Note: the PDK is modified. The flow below ran on IHP SG13G2 with a modified .lib file, in which the cells' delays, pin capacitances and power were randomly rescaled. The results are therefore not those of the original IHP SG13G2. The other PDK files (.lef, .gds, wire RC) are unchanged.

`src/rtl/alu_issue_stage.sv`:
```
// alu_issue_stage: single-issue MIPS ALU front end.
// Decodes one R/I-type arithmetic/logic instruction, reads operands from a
// 32-entry register file, pulses alu_start, waits for alu_finished and writes
// the result back, trapping on signed overflow and on illegal encodings.
module alu_issue_stage #(
  parameter int WORD_SIZE = 32,
  parameter int REG_ADDR  = 5
) (
  input  logic                 clock,
  input  logic                 reset,
  input  logic                 instr_valid,
  input  logic [31:0]          instr,
  output logic                 instr_ready,
  output logic                 alu_start,
  output logic [WORD_SIZE-1:0] alu_input_a,
  output logic [WORD_SIZE-1:0] alu_input_b,
  output logic [3:0]           alu_control,
  input  logic                 alu_finished,
  input  logic [WORD_SIZE-1:0] alu_result,
  input  logic                 alu_err_overflow,
  input  logic                 alu_err_invalid_control,
  output logic                 wb_valid,
  output logic [REG_ADDR-1:0]  wb_addr,
  output logic [WORD_SIZE-1:0] wb_data,
  output logic                 illegal_instr,
  output logic                 overflow_trap,
  input  logic [REG_ADDR-1:0]  debug_addr,
  output logic [WORD_SIZE-1:0] debug_data
);

  localparam int NUM_REGS = 2**REG_ADDR;

  // Control codes shared with alu_32
  localparam logic [3:0] CTL_AND  = 4'b0000;
  localparam logic [3:0] CTL_OR   = 4'b0001;
  localparam logic [3:0] CTL_ADD  = 4'b0010;
  localparam logic [3:0] CTL_ADDU = 4'b0011;
  localparam logic [3:0] CTL_SUB  = 4'b0110;
  localparam logic [3:0] CTL_SLT  = 4'b0111;
  localparam logic [3:0] CTL_NOR  = 4'b1100;

  typedef enum logic [1:0] {IDLE, ISSUE, WAIT, WB} state_t;

  state_t state, state_nxt;

  // Register file; entry 0 is never written and reads as zero.
  logic [WORD_SIZE-1:0] rf [NUM_REGS];

  // Instruction fields
  logic [5:0]           opcode, funct;
  logic [REG_ADDR-1:0]  rs, rt, rd;
  logic [15:0]          imm;
  logic [4:0]           unused_shamt;
  logic [WORD_SIZE-1:0] rs_val, rt_val, imm_sext, imm_zext;

  assign opcode       = instr[31:26];
  assign rs           = REG_ADDR'(instr[25:21]);
  assign rt           = REG_ADDR'(instr[20:16]);
  assign rd           = REG_ADDR'(instr[15:11]);
  assign unused_shamt = instr[10:6];
  assign funct        = instr[5:0];
  assign imm          = instr[15:0];
  assign imm_sext     = {{(WORD_SIZE-16){imm[15]}}, imm};
  assign imm_zext     = {{(WORD_SIZE-16){1'b0}}, imm};

  assign rs_val     = (rs == '0) ? '0 : rf[rs];
  assign rt_val     = (rt == '0) ? '0 : rf[rt];
  assign debug_data = (debug_addr == '0) ? '0 : rf[debug_addr];

  // Decoded instruction
  logic                 dec_legal;
  logic [3:0]           dec_ctrl;
  logic [REG_ADDR-1:0]  dec_dest;
  logic [WORD_SIZE-1:0] dec_b;

  // Latched issue/completion state
  logic [REG_ADDR-1:0]  dest_q;
  logic [WORD_SIZE-1:0] res_q;
  logic                 ovf_q, inv_q, illegal_q;

  logic accept, reject, signed_op, wb_write;

  // Decode the offered instruction to control code, operand B and destination
  always_comb begin
    dec_legal = 1'b0;
    dec_ctrl  = CTL_AND;
    dec_dest  = rt;
    dec_b     = imm_sext;
    case (opcode)
      6'h00: begin
        dec_dest  = rd;
        dec_b     = rt_val;
        dec_legal = 1'b1;
        case (funct)
          6'h24:   dec_ctrl = CTL_AND;
          6'h25:   dec_ctrl = CTL_OR;
          6'h27:   dec_ctrl = CTL_NOR;
          6'h20:   dec_ctrl = CTL_ADD;
          6'h21:   dec_ctrl = CTL_ADDU;
          6'h22:   dec_ctrl = CTL_SUB;
          6'h2A:   dec_ctrl = CTL_SLT;
          default: dec_legal = 1'b0;
        endcase
      end
      6'h08: begin dec_legal = 1'b1; dec_ctrl = CTL_ADD;  dec_b = imm_sext; end
      6'h09: begin dec_legal = 1'b1; dec_ctrl = CTL_ADDU; dec_b = imm_sext; end
      6'h0A: begin dec_legal = 1'b1; dec_ctrl = CTL_SLT;  dec_b = imm_sext; end
      6'h0C: begin dec_legal = 1'b1; dec_ctrl = CTL_AND;  dec_b = imm_zext; end
      6'h0D: begin dec_legal = 1'b1; dec_ctrl = CTL_OR;   dec_b = imm_zext; end
      default: dec_legal = 1'b0;
    endcase
  end

  assign accept = (state == IDLE) && instr_valid && dec_legal;
  assign reject = (state == IDLE) && instr_valid && !dec_legal;

  // State register
  always_ff @(posedge clock or posedge reset) begin
    if (reset) state <= IDLE;
    else       state <= state_nxt;
  end

  // Next-state logic; alu_finished only matters in WAIT
  always_comb begin
    state_nxt = state;
    case (state)
      IDLE:    if (accept) state_nxt = ISSUE;
      ISSUE:   state_nxt = WAIT;
      WAIT:    if (alu_finished) state_nxt = WB;
      WB:      state_nxt = IDLE;
      default: state_nxt = IDLE;
    endcase
  end

  // Operand/control/destination latch; held from ISSUE until the next accept
  always_ff @(posedge clock or posedge reset) begin
    if (reset) begin
      alu_input_a <= '0;
      alu_input_b <= '0;
      alu_control <= '0;
      dest_q      <= '0;
    end else if (accept) begin
      alu_input_a <= rs_val;
      alu_input_b <= dec_b;
      alu_control <= dec_ctrl;
      dest_q      <= dec_dest;
    end
  end

  // Capture ALU result and error flags on completion
  always_ff @(posedge clock or posedge reset) begin
    if (reset) begin
      res_q <= '0;
      ovf_q <= 1'b0;
      inv_q <= 1'b0;
    end else if (state == WAIT && alu_finished) begin
      res_q <= alu_result;
      ovf_q <= alu_err_overflow;
      inv_q <= alu_err_invalid_control;
    end
  end

  // Decode-time reject pulse, visible the cycle after the offer
  always_ff @(posedge clock or posedge reset) begin
    if (reset) illegal_q <= 1'b0;
    else       illegal_q <= reject;
  end

  // Only ADD/SUB (and ADDI, which decodes to ADD) trap on overflow
  assign signed_op = (alu_control == CTL_ADD) || (alu_control == CTL_SUB);

  assign instr_ready   = (state == IDLE);
  assign alu_start     = (state == ISSUE);
  assign overflow_trap = (state == WB) && !inv_q && ovf_q && signed_op;
  assign wb_valid      = (state == WB) && !inv_q && !(ovf_q && signed_op);
  assign illegal_instr = illegal_q || ((state == WB) && inv_q);
  assign wb_addr       = dest_q;
  assign wb_data       = res_q;
  assign wb_write      = wb_valid && (dest_q != '0);

  // Register file write at the end of WB; reset clears every entry
  always_ff @(posedge clock or posedge reset) begin
    if (reset) begin
      for (int i = 0; i < NUM_REGS; i++) rf[i] <= '0;
    end else if (wb_write) begin
      rf[dest_q] <= res_q;
    end
  end

endmodule
```
`config.mk`:
```
export PLATFORM = ihp-sg13g2
export DESIGN_NAME = alu_issue_stage
export DESIGN_NICKNAME = d
export VERILOG_FILES = /design/src/rtl/alu_issue_stage.sv
export SDC_FILE = /design/constraint.sdc
export NUM_CORES = 2
export LEC_CHECK = 0
export BUFFER_PORTS_ARGS = -buffer_cell sg13g2_buf_1
export CORE_AREA = 18 18 525 528
export DETAILED_ROUTE_END_ITERATION = 8
export DIE_AREA = 0 0 543 546
export LIB_FILES = /design/modified/sg13g2_stdcell_typ_1p20V_25C.lib
export PLACE_DENSITY = 0.75
export SLEW_MARGIN = 0
export SYNTH_ARGS = -nofsm -noshare
export SYNTH_HDL_FRONTEND = slang
export SYNTH_SLANG_ARGS = --single-unit
```
`constraint.sdc`:
```
create_clock -name clock -period 71.1 [get_ports clock]
set_input_delay 7.11 -clock clock [delete_from_list [all_inputs] [get_ports clock]]
set_output_delay 7.11 -clock clock [all_outputs]
set_load 0.01 [all_outputs]
```
`ihp-sg13g2_excerpts/config.mk`:
```
# From ihp-sg13g2/config.mk (excerpt)
# A value set with ?= is a default, which the design's own settings replace.
export DONT_USE_CELLS += \
sg13g2_lgcp_1 \
sg13g2_sighold \
sg13g2_slgcp_1 \
sg13g2_dfrbp_2
export IO_PLACER_V ?= Metal2
export IO_PLACER_H ?= Metal3
export CORE_MARGIN ?= 17.5
export PLACE_DENSITY ?= 0.65
export MIN_ROUTING_LAYER    ?= Metal2
export MAX_ROUTING_LAYER    ?= Metal5
```
`ihp-sg13g2_excerpts/tech.lef`:
```
# From ihp-sg13g2/lef/sg13g2_tech.lef (excerpt)
LAYER Metal2
  TYPE ROUTING ;
  DIRECTION VERTICAL ;
  PITCH 0.48 ;
  WIDTH 0.20 ;
END Metal2
LAYER Metal3
  TYPE ROUTING ;
  DIRECTION HORIZONTAL ;
  PITCH 0.42 ;
  WIDTH 0.20 ;
END Metal3
LAYER Metal4
  TYPE ROUTING ;
  DIRECTION VERTICAL ;
  PITCH 0.48 ;
  WIDTH 0.20 ;
END Metal4
LAYER Metal5
  TYPE ROUTING ;
  DIRECTION HORIZONTAL ;
  PITCH 0.42 ;
  WIDTH 0.20 ;
END Metal5
# From ihp-sg13g2/lef/sg13g2_stdcell.lef (excerpt)
SITE CoreSite
  CLASS CORE ;
  SIZE 0.48 BY 3.78 ;
END CoreSite
```
`ihp-sg13g2_excerpts/setRC.tcl`:
```
# From ihp-sg13g2/setRC.tcl (excerpt)
# Resistance in kohm and capacitance in pF, per um of wire. Final timing uses extracted values instead.
set_layer_rc -layer Metal2 -resistance 2.53519E-03 -capacitance 1.69121E-04
set_layer_rc -layer Metal3 -resistance 1.54329E-03 -capacitance 1.82832E-04
set_layer_rc -layer Metal4 -resistance 6.31424E-04 -capacitance 1.66454E-04
set_layer_rc -layer Metal5 -resistance 6.84051E-04 -capacitance 8.57431E-05
set_wire_rc -signal -resistance 2.07259E-03 -capacitance 1.73072E-04
set_wire_rc -clock -resistance 2.48603E-03 -capacitance 1.44812E-04
```
`ihp-sg13g2_excerpts/modified/cells.lib`:
```
/* modified .lib: these are not the original PDK's values */
/* Excerpt of the modified library that the flow read. Cells: for some kinds of gate, the type with
   the most instances after synthesis. Some cells of the worst setup path after synthesis are
   included. Some of that path's arcs have their delay table, with only the index points near the
   path's slews and loads. Of an arc's conditions, only those that set its delay on the path are
   kept. Further tables are examples, with their first few index points only. Other cells,
   attributes and tables are omitted. */
/* /design/modified/sg13g2_stdcell_typ_1p20V_25C.lib (modified) */
library (sg13g2_stdcell_typ_1p20V_25C) {
  delay_model : table_lookup;
  capacitive_load_unit (1,pf);
  leakage_power_unit : "1pW";
  time_unit : "1ns";
  voltage_unit : "1V";
  nom_voltage : 1.2;
  power_lut_template (POWER_7x7ds1) {
    variable_1 : input_transition_time;
    variable_2 : total_output_net_capacitance;
  }
  lu_table_template (TIMING_DELAY_7x7ds1) {
    variable_1 : input_net_transition;
    variable_2 : total_output_net_capacitance;
  }
  power_lut_template (passive_POWER_7x1ds1) {
    variable_1 : input_transition_time;
  }
  cell (sg13g2_a22oi_1) {
    area : 10.8486;
    cell_leakage_power : 102.76;
    pin (Y) {
      direction : "output";
      function : "!((A1*A2)+(B1*B2))";
      timing () {
        related_pin : "A1";
        timing_sense : negative_unate;
        timing_type : combinational;
        cell_rise (TIMING_DELAY_7x7ds1) {
          index_1 ("0.0186, 0.0966");
          index_2 ("0.001, 0.0234");
          values ( \
            "0.0757054, 0.25977", \
            "0.114839, 0.306398" \
          );
        }
      }
    }
    pin (A1) {
      direction : "input";
      capacitance : 0.00279325;
    }
    pin (A2) {
      direction : "input";
      capacitance : 0.00278612;
    }
    pin (B1) {
      direction : "input";
      capacitance : 0.00273408;
    }
    pin (B2) {
      direction : "input";
      capacitance : 0.00271385;
    }
  }
  cell (sg13g2_and2_1) {
    area : 9.072;
    cell_leakage_power : 68.805;
    pin (X) {
      direction : "output";
      function : "(A*B)";
      timing () {
        related_pin : "A";
        timing_sense : positive_unate;
        timing_type : combinational;
        cell_rise (TIMING_DELAY_7x7ds1) {
          index_1 ("0.0186, 0.0966");
          index_2 ("0.001, 0.0234");
          values ( \
            "0.116021, 0.236394", \
            "0.172353, 0.294429" \
          );
        }
      }
    }
    pin (A) {
      direction : "input";
      capacitance : 0.00172894;
    }
    pin (B) {
      direction : "input";
      capacitance : 0.00172456;
    }
  }
  cell (sg13g2_buf_1) {
    area : 7.2576;
    cell_leakage_power : 70.6029;
    pin (X) {
      direction : "output";
      function : "A";
      timing () {
        related_pin : "A";
        timing_sense : positive_unate;
        timing_type : combinational;
        cell_rise (TIMING_DELAY_7x7ds1) {
          index_1 ("0.0186, 0.0966");
          index_2 ("0.001, 0.0234");
          values ( \
            "0.0661022, 0.153369", \
            "0.110356, 0.198473" \
          );
        }
      }
      internal_power () {
        related_pin : "A";
        rise_power (POWER_7x7ds1) {
          index_1 ("0.0186, 0.0966");
          index_2 ("0.001, 0.0234, 0.039");
          values ( \
            "0.00777161, 0.00832921, 0.00831489", \
            "0.00740255, 0.00785959, 0.00796404" \
          );
        }
      }
    }
    pin (A) {
      direction : "input";
      capacitance : 0.00192388;
    }
  }
  cell (sg13g2_buf_2) {
    area : 9.072;
    pin (X) {
      direction : "output";
      function : "A";
      timing () {
        related_pin : "A";
        timing_sense : positive_unate;
        timing_type : combinational;
        cell_rise (TIMING_DELAY_7x7ds1) {
          index_1 ("0.0186, 0.0966, 0.174, 0.3294");
          index_2 ("0.001, 0.0468, 0.078");
          values ( \
            "0.0745708, 0.167849, 0.226056", \
            "0.124366, 0.219082, 0.277225", \
            "0.156585, 0.253271, 0.311503", \
            "0.203213, 0.305524, 0.362808" \
          );
        }
      }
    }
    pin (A) {
      direction : "input";
      capacitance : 0.00222637;
    }
  }
  cell (sg13g2_dfrbpq_1) {
    area : 48.9888;
    cell_leakage_power : 423.728;
    pin (Q) {
      direction : "output";
      function : "IQ";
      timing () {
        related_pin : "CLK";
        timing_sense : non_unate;
        timing_type : rising_edge;
        cell_rise (TIMING_DELAY_7x7ds1) {
          index_1 ("0.0186, 0.0966");
          index_2 ("0.001, 0.0234, 0.039");
          values ( \
            "0.271983, 0.385507, 0.460877", \
            "0.337356, 0.451881, 0.527453" \
          );
        }
      }
    }
    pin (CLK) {
      direction : "input";
      capacitance : 0.00232653;
      internal_power () {
        rise_power (passive_POWER_7x1ds1) {
          index_1 ("0.0186, 0.0966");
          values ( \
            "0.00905838, 0.00874161" \
          );
        }
      }
    }
    pin (D) {
      direction : "input";
      capacitance : 0.00119248;
    }
    pin (RESET_B) {
      direction : "input";
      capacitance : 0.00427279;
    }
    ff (IQ,IQN) {
      clear : "RESET_B'";
      clocked_on : "CLK";
      next_state : "D";
    }
  }
  cell (sg13g2_inv_1) {
    area : 5.4432;
    cell_leakage_power : 43.4722;
    pin (Y) {
      direction : "output";
      function : "!(A)";
      timing () {
        related_pin : "A";
        timing_sense : negative_unate;
        timing_type : combinational;
        cell_rise (TIMING_DELAY_7x7ds1) {
          index_1 ("0.0186, 0.0966");
          index_2 ("0.001, 0.0234");
          values ( \
            "0.034343, 0.141778", \
            "0.0665218, 0.212723" \
          );
        }
      }
    }
    pin (A) {
      direction : "input";
      capacitance : 0.00226529;
    }
  }
  cell (sg13g2_mux2_1) {
    area : 18.144;
    cell_leakage_power : 206.925;
    pin (X) {
      direction : "output";
      function : "(!S*A0)+(S*A1)";
      timing () {
        related_pin : "A1";
        timing_sense : positive_unate;
        timing_type : combinational;
        cell_fall (TIMING_DELAY_7x7ds1) {
          index_1 ("0.0186, 0.0966");
          index_2 ("0.001, 0.0234");
          values ( \
            "0.106693, 0.188945", \
            "0.141543, 0.224881" \
          );
        }
      }
      internal_power () {
        related_pin : "S";
        rise_power (POWER_7x7ds1) {
          index_1 ("0.0186, 0.0966, 0.174");
          index_2 ("0.001, 0.0234");
          values ( \
            "0.00934907, 0.00974109", \
            "0.00925499, 0.00962713", \
            "0.00922286, 0.00952207" \
          );
        }
      }
    }
    pin (A0) {
      direction : "input";
      capacitance : 0.00205761;
    }
    pin (A1) {
      direction : "input";
      capacitance : 0.00213461;
    }
    pin (S) {
      direction : "input";
      capacitance : 0.00373723;
    }
  }
  cell (sg13g2_mux4_1) {
    area : 38.1024;
    pin (X) {
      direction : "output";
      function : "(A0*(!S0*!S1))+(A1*(S0*!S1))+(A2*(!S0*S1))+(A3*(S0*S1))";
      timing () {
        related_pin : "A1";
        timing_sense : positive_unate;
        timing_type : combinational;
        cell_fall (TIMING_DELAY_7x7ds1) {
          index_1 ("0.0186, 0.0966");
          index_2 ("0.001, 0.0234");
          values ( \
            "0.177962, 0.265454", \
            "0.21157, 0.299135" \
          );
        }
      }
      timing () {
        related_pin : "S0";
        timing_sense : negative_unate;
        timing_type : combinational;
        when : "(A2 * !A3 * S1)";
        cell_fall (TIMING_DELAY_7x7ds1) {
          index_1 ("0.174, 0.3294, 0.6408");
          index_2 ("0.001, 0.0234");
          values ( \
            "0.285654, 0.37444", \
            "0.326533, 0.415109", \
            "0.387606, 0.476477" \
          );
        }
      }
    }
    pin (A0) {
      direction : "input";
      capacitance : 0.00205898;
    }
    pin (A1) {
      direction : "input";
      capacitance : 0.00204221;
    }
    pin (A2) {
      direction : "input";
      capacitance : 0.00205798;
    }
    pin (A3) {
      direction : "input";
      capacitance : 0.00210368;
    }
    pin (S0) {
      direction : "input";
      capacitance : 0.0061041;
    }
    pin (S1) {
      direction : "input";
      capacitance : 0.00371336;
    }
  }
  cell (sg13g2_nand2b_1) {
    area : 9.072;
    cell_leakage_power : 64.309;
    pin (Y) {
      direction : "output";
      function : "!(!A_N*B)";
      timing () {
        related_pin : "A_N";
        timing_sense : positive_unate;
        timing_type : combinational;
        cell_rise (TIMING_DELAY_7x7ds1) {
          index_1 ("0.0186, 0.0966, 0.174");
          index_2 ("0.001, 0.0234");
          values ( \
            "0.061987, 0.1399", \
            "0.101675, 0.180267", \
            "0.126705, 0.206016" \
          );
        }
      }
    }
    pin (A_N) {
      direction : "input";
      capacitance : 0.00181617;
    }
    pin (B) {
      direction : "input";
      capacitance : 0.00245055;
    }
  }
  cell (sg13g2_nor2_1) {
    area : 7.2576;
    cell_leakage_power : 43.1202;
    pin (Y) {
      direction : "output";
      function : "!(A+B)";
      timing () {
        related_pin : "A";
        timing_sense : negative_unate;
        timing_type : combinational;
        cell_rise (TIMING_DELAY_7x7ds1) {
          index_1 ("0.0186, 0.0966");
          index_2 ("0.001, 0.0234");
          values ( \
            "0.0633413, 0.261105", \
            "0.099072, 0.3081" \
          );
        }
      }
    }
    pin (A) {
      direction : "input";
      capacitance : 0.00206766;
    }
    pin (B) {
      direction : "input";
      capacitance : 0.00198496;
    }
  }
  cell (sg13g2_o21ai_1) {
    area : 9.072;
    cell_leakage_power : 67.1192;
    pin (Y) {
      direction : "output";
      function : "!((A1+A2)*B1)";
      timing () {
        related_pin : "A1";
        timing_sense : negative_unate;
        timing_type : combinational;
        cell_rise (TIMING_DELAY_7x7ds1) {
          index_1 ("0.0186, 0.0966, 0.174");
          index_2 ("0.001, 0.0234");
          values ( \
            "0.0868939, 0.290715", \
            "0.123953, 0.332842", \
            "0.148049, 0.368895" \
          );
        }
      }
    }
    pin (A1) {
      direction : "input";
      capacitance : 0.00256238;
    }
    pin (A2) {
      direction : "input";
      capacitance : 0.00253886;
    }
    pin (B1) {
      direction : "input";
      capacitance : 0.00243932;
    }
  }
  cell (sg13g2_or2_1) {
    area : 9.072;
    cell_leakage_power : 47.1069;
    pin (X) {
      direction : "output";
      function : "(A+B)";
      timing () {
        related_pin : "A";
        timing_sense : positive_unate;
        timing_type : combinational;
        cell_rise (TIMING_DELAY_7x7ds1) {
          index_1 ("0.0186, 0.0966");
          index_2 ("0.001, 0.0234");
          values ( \
            "0.0614397, 0.133352", \
            "0.101948, 0.174431" \
          );
        }
      }
    }
    pin (A) {
      direction : "input";
      capacitance : 0.00232062;
    }
    pin (B) {
      direction : "input";
      capacitance : 0.00215929;
    }
  }
  cell (sg13g2_xor2_1) {
    area : 14.5152;
    cell_leakage_power : 101.649;
    pin (X) {
      direction : "output";
      function : "(A^B)";
      timing () {
        related_pin : "A";
        timing_sense : non_unate;
        timing_type : combinational;
        cell_rise (TIMING_DELAY_7x7ds1) {
          index_1 ("0.0186, 0.0966");
          index_2 ("0.001, 0.0234");
          values ( \
            "0.0828039, 0.26884", \
            "0.123149, 0.315511" \
          );
        }
      }
    }
    pin (A) {
      direction : "input";
      capacitance : 0.0052282;
    }
    pin (B) {
      direction : "input";
      capacitance : 0.00467341;
    }
  }
}
```
(results with the modified .lib)
# The excerpt's cells in the synthesized netlist

Instances and area:

| cell type                     | number | total area (um^2) |
|---|---|---|
| buf_1                         | 1272   | 9231.7 |
| mux2_1                        | 1246   | 22607.4 |
| dfrbpq_1                      | 1102   | 53985.7 |
| mux4_1                        | 711    | 27090.8 |
| buf_2                         | 159    | 1442.4 |
| o21ai_1                       | 158    | 1433.4 |
| a22oi_1                       | 117    | 1269.3 |
| nor2_1                        | 114    | 827.4 |
| inv_1                         | 98     | 533.4 |
| nand2b_1                      | 96     | 870.9 |
| and2_1                        | 23     | 208.7 |
| or2_1                         | 11     | 99.8 |
| xor2_1                        | 1      | 14.5 |
| types not in the excerpt (24) | 666    | 8144.8 |
| all cells                     | 5774   | 127760.2 |

# Worst setup path after synthesis, arc by arc

OpenSTA, ideal clock, no wires.

Kind: input port to output port
Arrival at the input port: 7.1100 ns

Arc by arc:

| cell type | timing arc | edges        | input transition (ns) | fanout | load (pF) | arc delay (ns) |
|---|---|---|---|---|---|---|
| buf_1     | A -> X     | rise -> rise | 0.0000                | 4      | 0.0077    | 0.0817 |
| buf_2     | A -> X     | rise -> rise | 0.0544                | 9      | 0.0243    | 0.1452 |
| buf_2     | A -> X     | rise -> rise | 0.0813                | 9      | 0.0401    | 0.1952 |
| buf_2     | A -> X     | rise -> rise | 0.1220                | 10     | 0.0728    | 0.2787 |
| mux4_1    | S0 -> X    | rise -> fall | 0.2087                | 1      | 0.0020    | 0.2988 |
| mux4_1    | A1 -> X    | fall -> fall | 0.0421                | 1      | 0.0021    | 0.1924 |
| mux2_1    | A1 -> X    | fall -> fall | 0.0482                | 1      | 0.0100    | 0.1531 |

Arrival: 8.4551 ns
Required time: 63.9900 ns
Path slack: 55.5349 ns

(results with the modified .lib)
==> reports/metrics.csv <==
stage;metric;value;unit
run_status;status;complete, but fails checks;
run_status;failed_checks;fanout limit;
yosys;synthFlopType;dfrbpq_1;
sta;final.min_clock_period;18.26;ns
drt;drtIter0Drc;4132;
power;power_density;14.0;nW/um^2
placement;port_buffers;216;
finish;multi_input_area;59400;um^2
yosys;synth_cell_types;37;
yosys;syn_area;128000;um^2
yosys;seq_area_frac_synth;42.3;%
floorplan;start_util;49.8;%
yosys;synthesis.nets;5849;
sta;finalSetupTns;0;ns
clock_tree;clk_latency;0.59;ns
critical_path;reg2reg_from;state[1]$_DFFE_PP0P_;
clock_tree;cts_buffer_depth;4;
finish;drive_above_1_share;3.89;%
drt;drcViolationCount;0;
sta;rsz0062_at_grt;no;
floorplan;die_w;543;um
min_path;hp-class;reg2reg;
finish;fin_cells;5458;
grt;track_usage;13.4;%
finish;fillers;13031;
clock_tree;cts.hold.buffers_added;0;
drt;drt-pass1-iter-count;5;
clock_tree;cts.sinks;1102;
sta;min_period_over_period;25.7;%
floorplan;io_pins;217;
grt;first_global_vias;47285;
sta;final_hold_viol_count;0;
clock_tree;postCtsSetupBuffers;0;
floorplan;tap_cells;0;
critical_path;crit_arrival;11.15;ns
power;vdd_ir_drop_max;0.295;mV
yosys;synth-warning-count;1;
critical_path;cp-start-kind;input port;
floorplan;num_rows;134;
clock_tree;htreeDepth;5;
floorplan;core-area;257000;um^2
yosys;syn-instance-count;5774;
sta;fmax;54.8;MHz
drt;ant_nets;0;
clock_tree;cts_root_buf;buf_16;
power;switching_share;19.3;%
flow_run;drv_cap;0;
power;p_switching;0.353;mW
sta;relSlewSlack;5.54;%
sta;drv_slew;0;
power;p_int;1.47;mW
sta;fanout_violations;1;
clock_tree;cts_made_buffers;187;
critical_path;critPathKind;in2out;
power;leakage;6350;nW
placement;dpl.cell_count;5257;
finish;area_growth;2.42;%
sta;holdWs;0.460;ns
critical_path;cp-startpoint;debug_addr[0];
floorplan;die_y;546;um
grt;grt_pass1_wl;442;mm
clock_tree;clk_pin_slew;0.03;ns
critical_path;cp-end-kind;output port;
drt;wire_per_inst;58.1;um
power;sequentialPowerShare;44.5;%
drt;wl;317;mm
min_path;hp-start;alu_input_a[20]$_DFFE_PP0P_;
drt;vias;47416;
sta;tightest_slew;2.37;ns
floorplan;die_area;296000;um^2
finish;fin_nets;5521;
grt;grt_max_degree;17;
drt;routed_via_density;8.69;
yosys;synth_seq_cells;1102;
critical_path;worstPathMaxFanout;8;
clock_tree;cts_tree;done;
placement;gp_congestion;0.531;
power;power.share.clock;40.1;%
sta;fin_worst_skew;0.0375;ns
yosys;postSynthAreaPerCell;22.1;um^2
grt;grt_overflow;0;
placement;place_hpwl;237;mm
clock_tree;cts-resized-gates;0;
grt;antenna_found_initial;0;
power;combPwrFrac;15.4;%
sta;finalSetupViolCount;0;
critical_path;required;63.99;ns
finish;ff_latch_area;54000;um^2
critical_path;r2r_setup_slack;66.18;ns
registers in the layout, indices dropped and copies added (netlist names), 2 cells and up:
name / cells
state: 2
wb_data: 32
rf: 992
alu_input_a: 32
wb_addr: 5
alu_control: 4
alu_input_b: 32
power by group through the flow:
stage	Clock, mW	Sequential, mW	Combinational, mW
finish	0.733	0.815	0.283
CTS	0.724	0.813	0.281
global placement	0	0.818	0.274
detailed placement	0	0.820	0.279
global route	0.749	0.821	0.302
floorplan	0	0.852	0.234
cells in the mapped netlist, types with 2 or more instances:
library cell     n  share of area, %
buf_8           48              0.89
nor3_2           7             0.089
nand2_2          2             0.017
nand4_1         13              0.11
nor2b_1         66              0.47
a21oi_1         82              0.58
mux2_1        1246                18
o21ai_1        158               1.1
buf_1         1272               7.2
and3_1           3             0.030
nor3_1          32              0.23
nand3b_1         9             0.089
or4_1            7             0.080
nor4_1          15              0.13
buf_4          133               1.5
buf_16           2             0.071
inv_1           98              0.42
nand2b_1        96              0.68
a22oi_1        117              0.99
or3_1            4             0.040
mux4_1         711                21
a221oi_1        91               1.0
a21o_1          13              0.13
and2_1          23              0.16
buf_2          159               1.1
dfrbpq_1      1102                42
nand3_1         41              0.29
nor2_1         114              0.65
nand2_1         92              0.52
or2_1           11             0.078
worst paths after layout:
check,to,depth (start not counted)
setup / recovery,debug_data[6],14
min in group asynchronous,alu_input_b[8]$_DFFE_PP0P_,2
hold / removal,alu_input_a[20]$_DFFE_PP0P_,2
hold reg to reg,alu_input_a[20]$_DFFE_PP0P_,2
setup reg to reg,rf[917]$_DFFE_PP0P_,7
max in group asynchronous,rf[919]$_DFFE_PP0P_,12
per-layer routing:
layer | track usage [%] | up-vias | routed length (um)
Metal1 | - | 21312 | -
Metal2 | 30.3 | 23694 | 145000
Metal3 | 22.7 | 2282 | 150000
Metal4 | 0.995 | 128 | 19400
Metal5 | 0.332 | - | 2760
cell type report:
class                   count  share of cell area (%)
multi-input cells        2960                    45.4
flip-flops and latches   1102                    41.3
clock buffers             197                    6.83
repair buffers           1097                    6.08
inverters                  98                   0.408
diodes                      3                  0.0125
clock inverters             1                 0.00555
per-stage QoR:
stage               util (%)  setup slack (ns)  power, mW  cell area (um^2)
floorplan                  -             34.75       1.09            128000
global placement        47.5             53.03       1.09            122000
detailed placement      47.5             52.97       1.10            122000
CTS                     51.0             52.93       1.82            131000
global route            51.0             52.70       1.87            131000
finish                  51.0             52.84       1.83            131000
logic make-up (layout without fill, tap and decap cells):
group	after synthesis	after routing	share of synthesized area (%)
and+or+nand+nor	540	540	3.72
muxes	1957	1957	38.9
xor gates and xnor gates	1	1	0.0114
other	0	3	0
DFF	1102	1102	42.3
buffers and inverters	1712	1393	11.2
AOI/OAI and AO/OA	462	462	3.87
layout by cell type (no fill, tap or decap), types with 91 or more instances in the layout:
cell,netlist,final
a221oi_1,91,91
a22oi_1,117,117
buf_1,1272,1097
buf_16,2,197
dfrbpq_1,1102,1102
inv_1,98,98
mux2_1,1246,1246
mux4_1,711,711
nand2_1,92,92
nand2b_1,96,96
nor2_1,114,114
o21ai_1,158,158
worst max-delay path, stage by stage:
cell and delay (ns):
buf_1 0.33, buf_1 0.47, buf_1 0.42, buf_1 0.40, buf_1 0.34, buf_1 0.29, buf_1 0.31, buf_1 0.43
mux2_1 0.27, a22oi_1 0.11, inv_1 0.11, mux4_1 0.23, mux2_1 0.17, buf_1 0.14
Power figures use the tool's default switching activity.
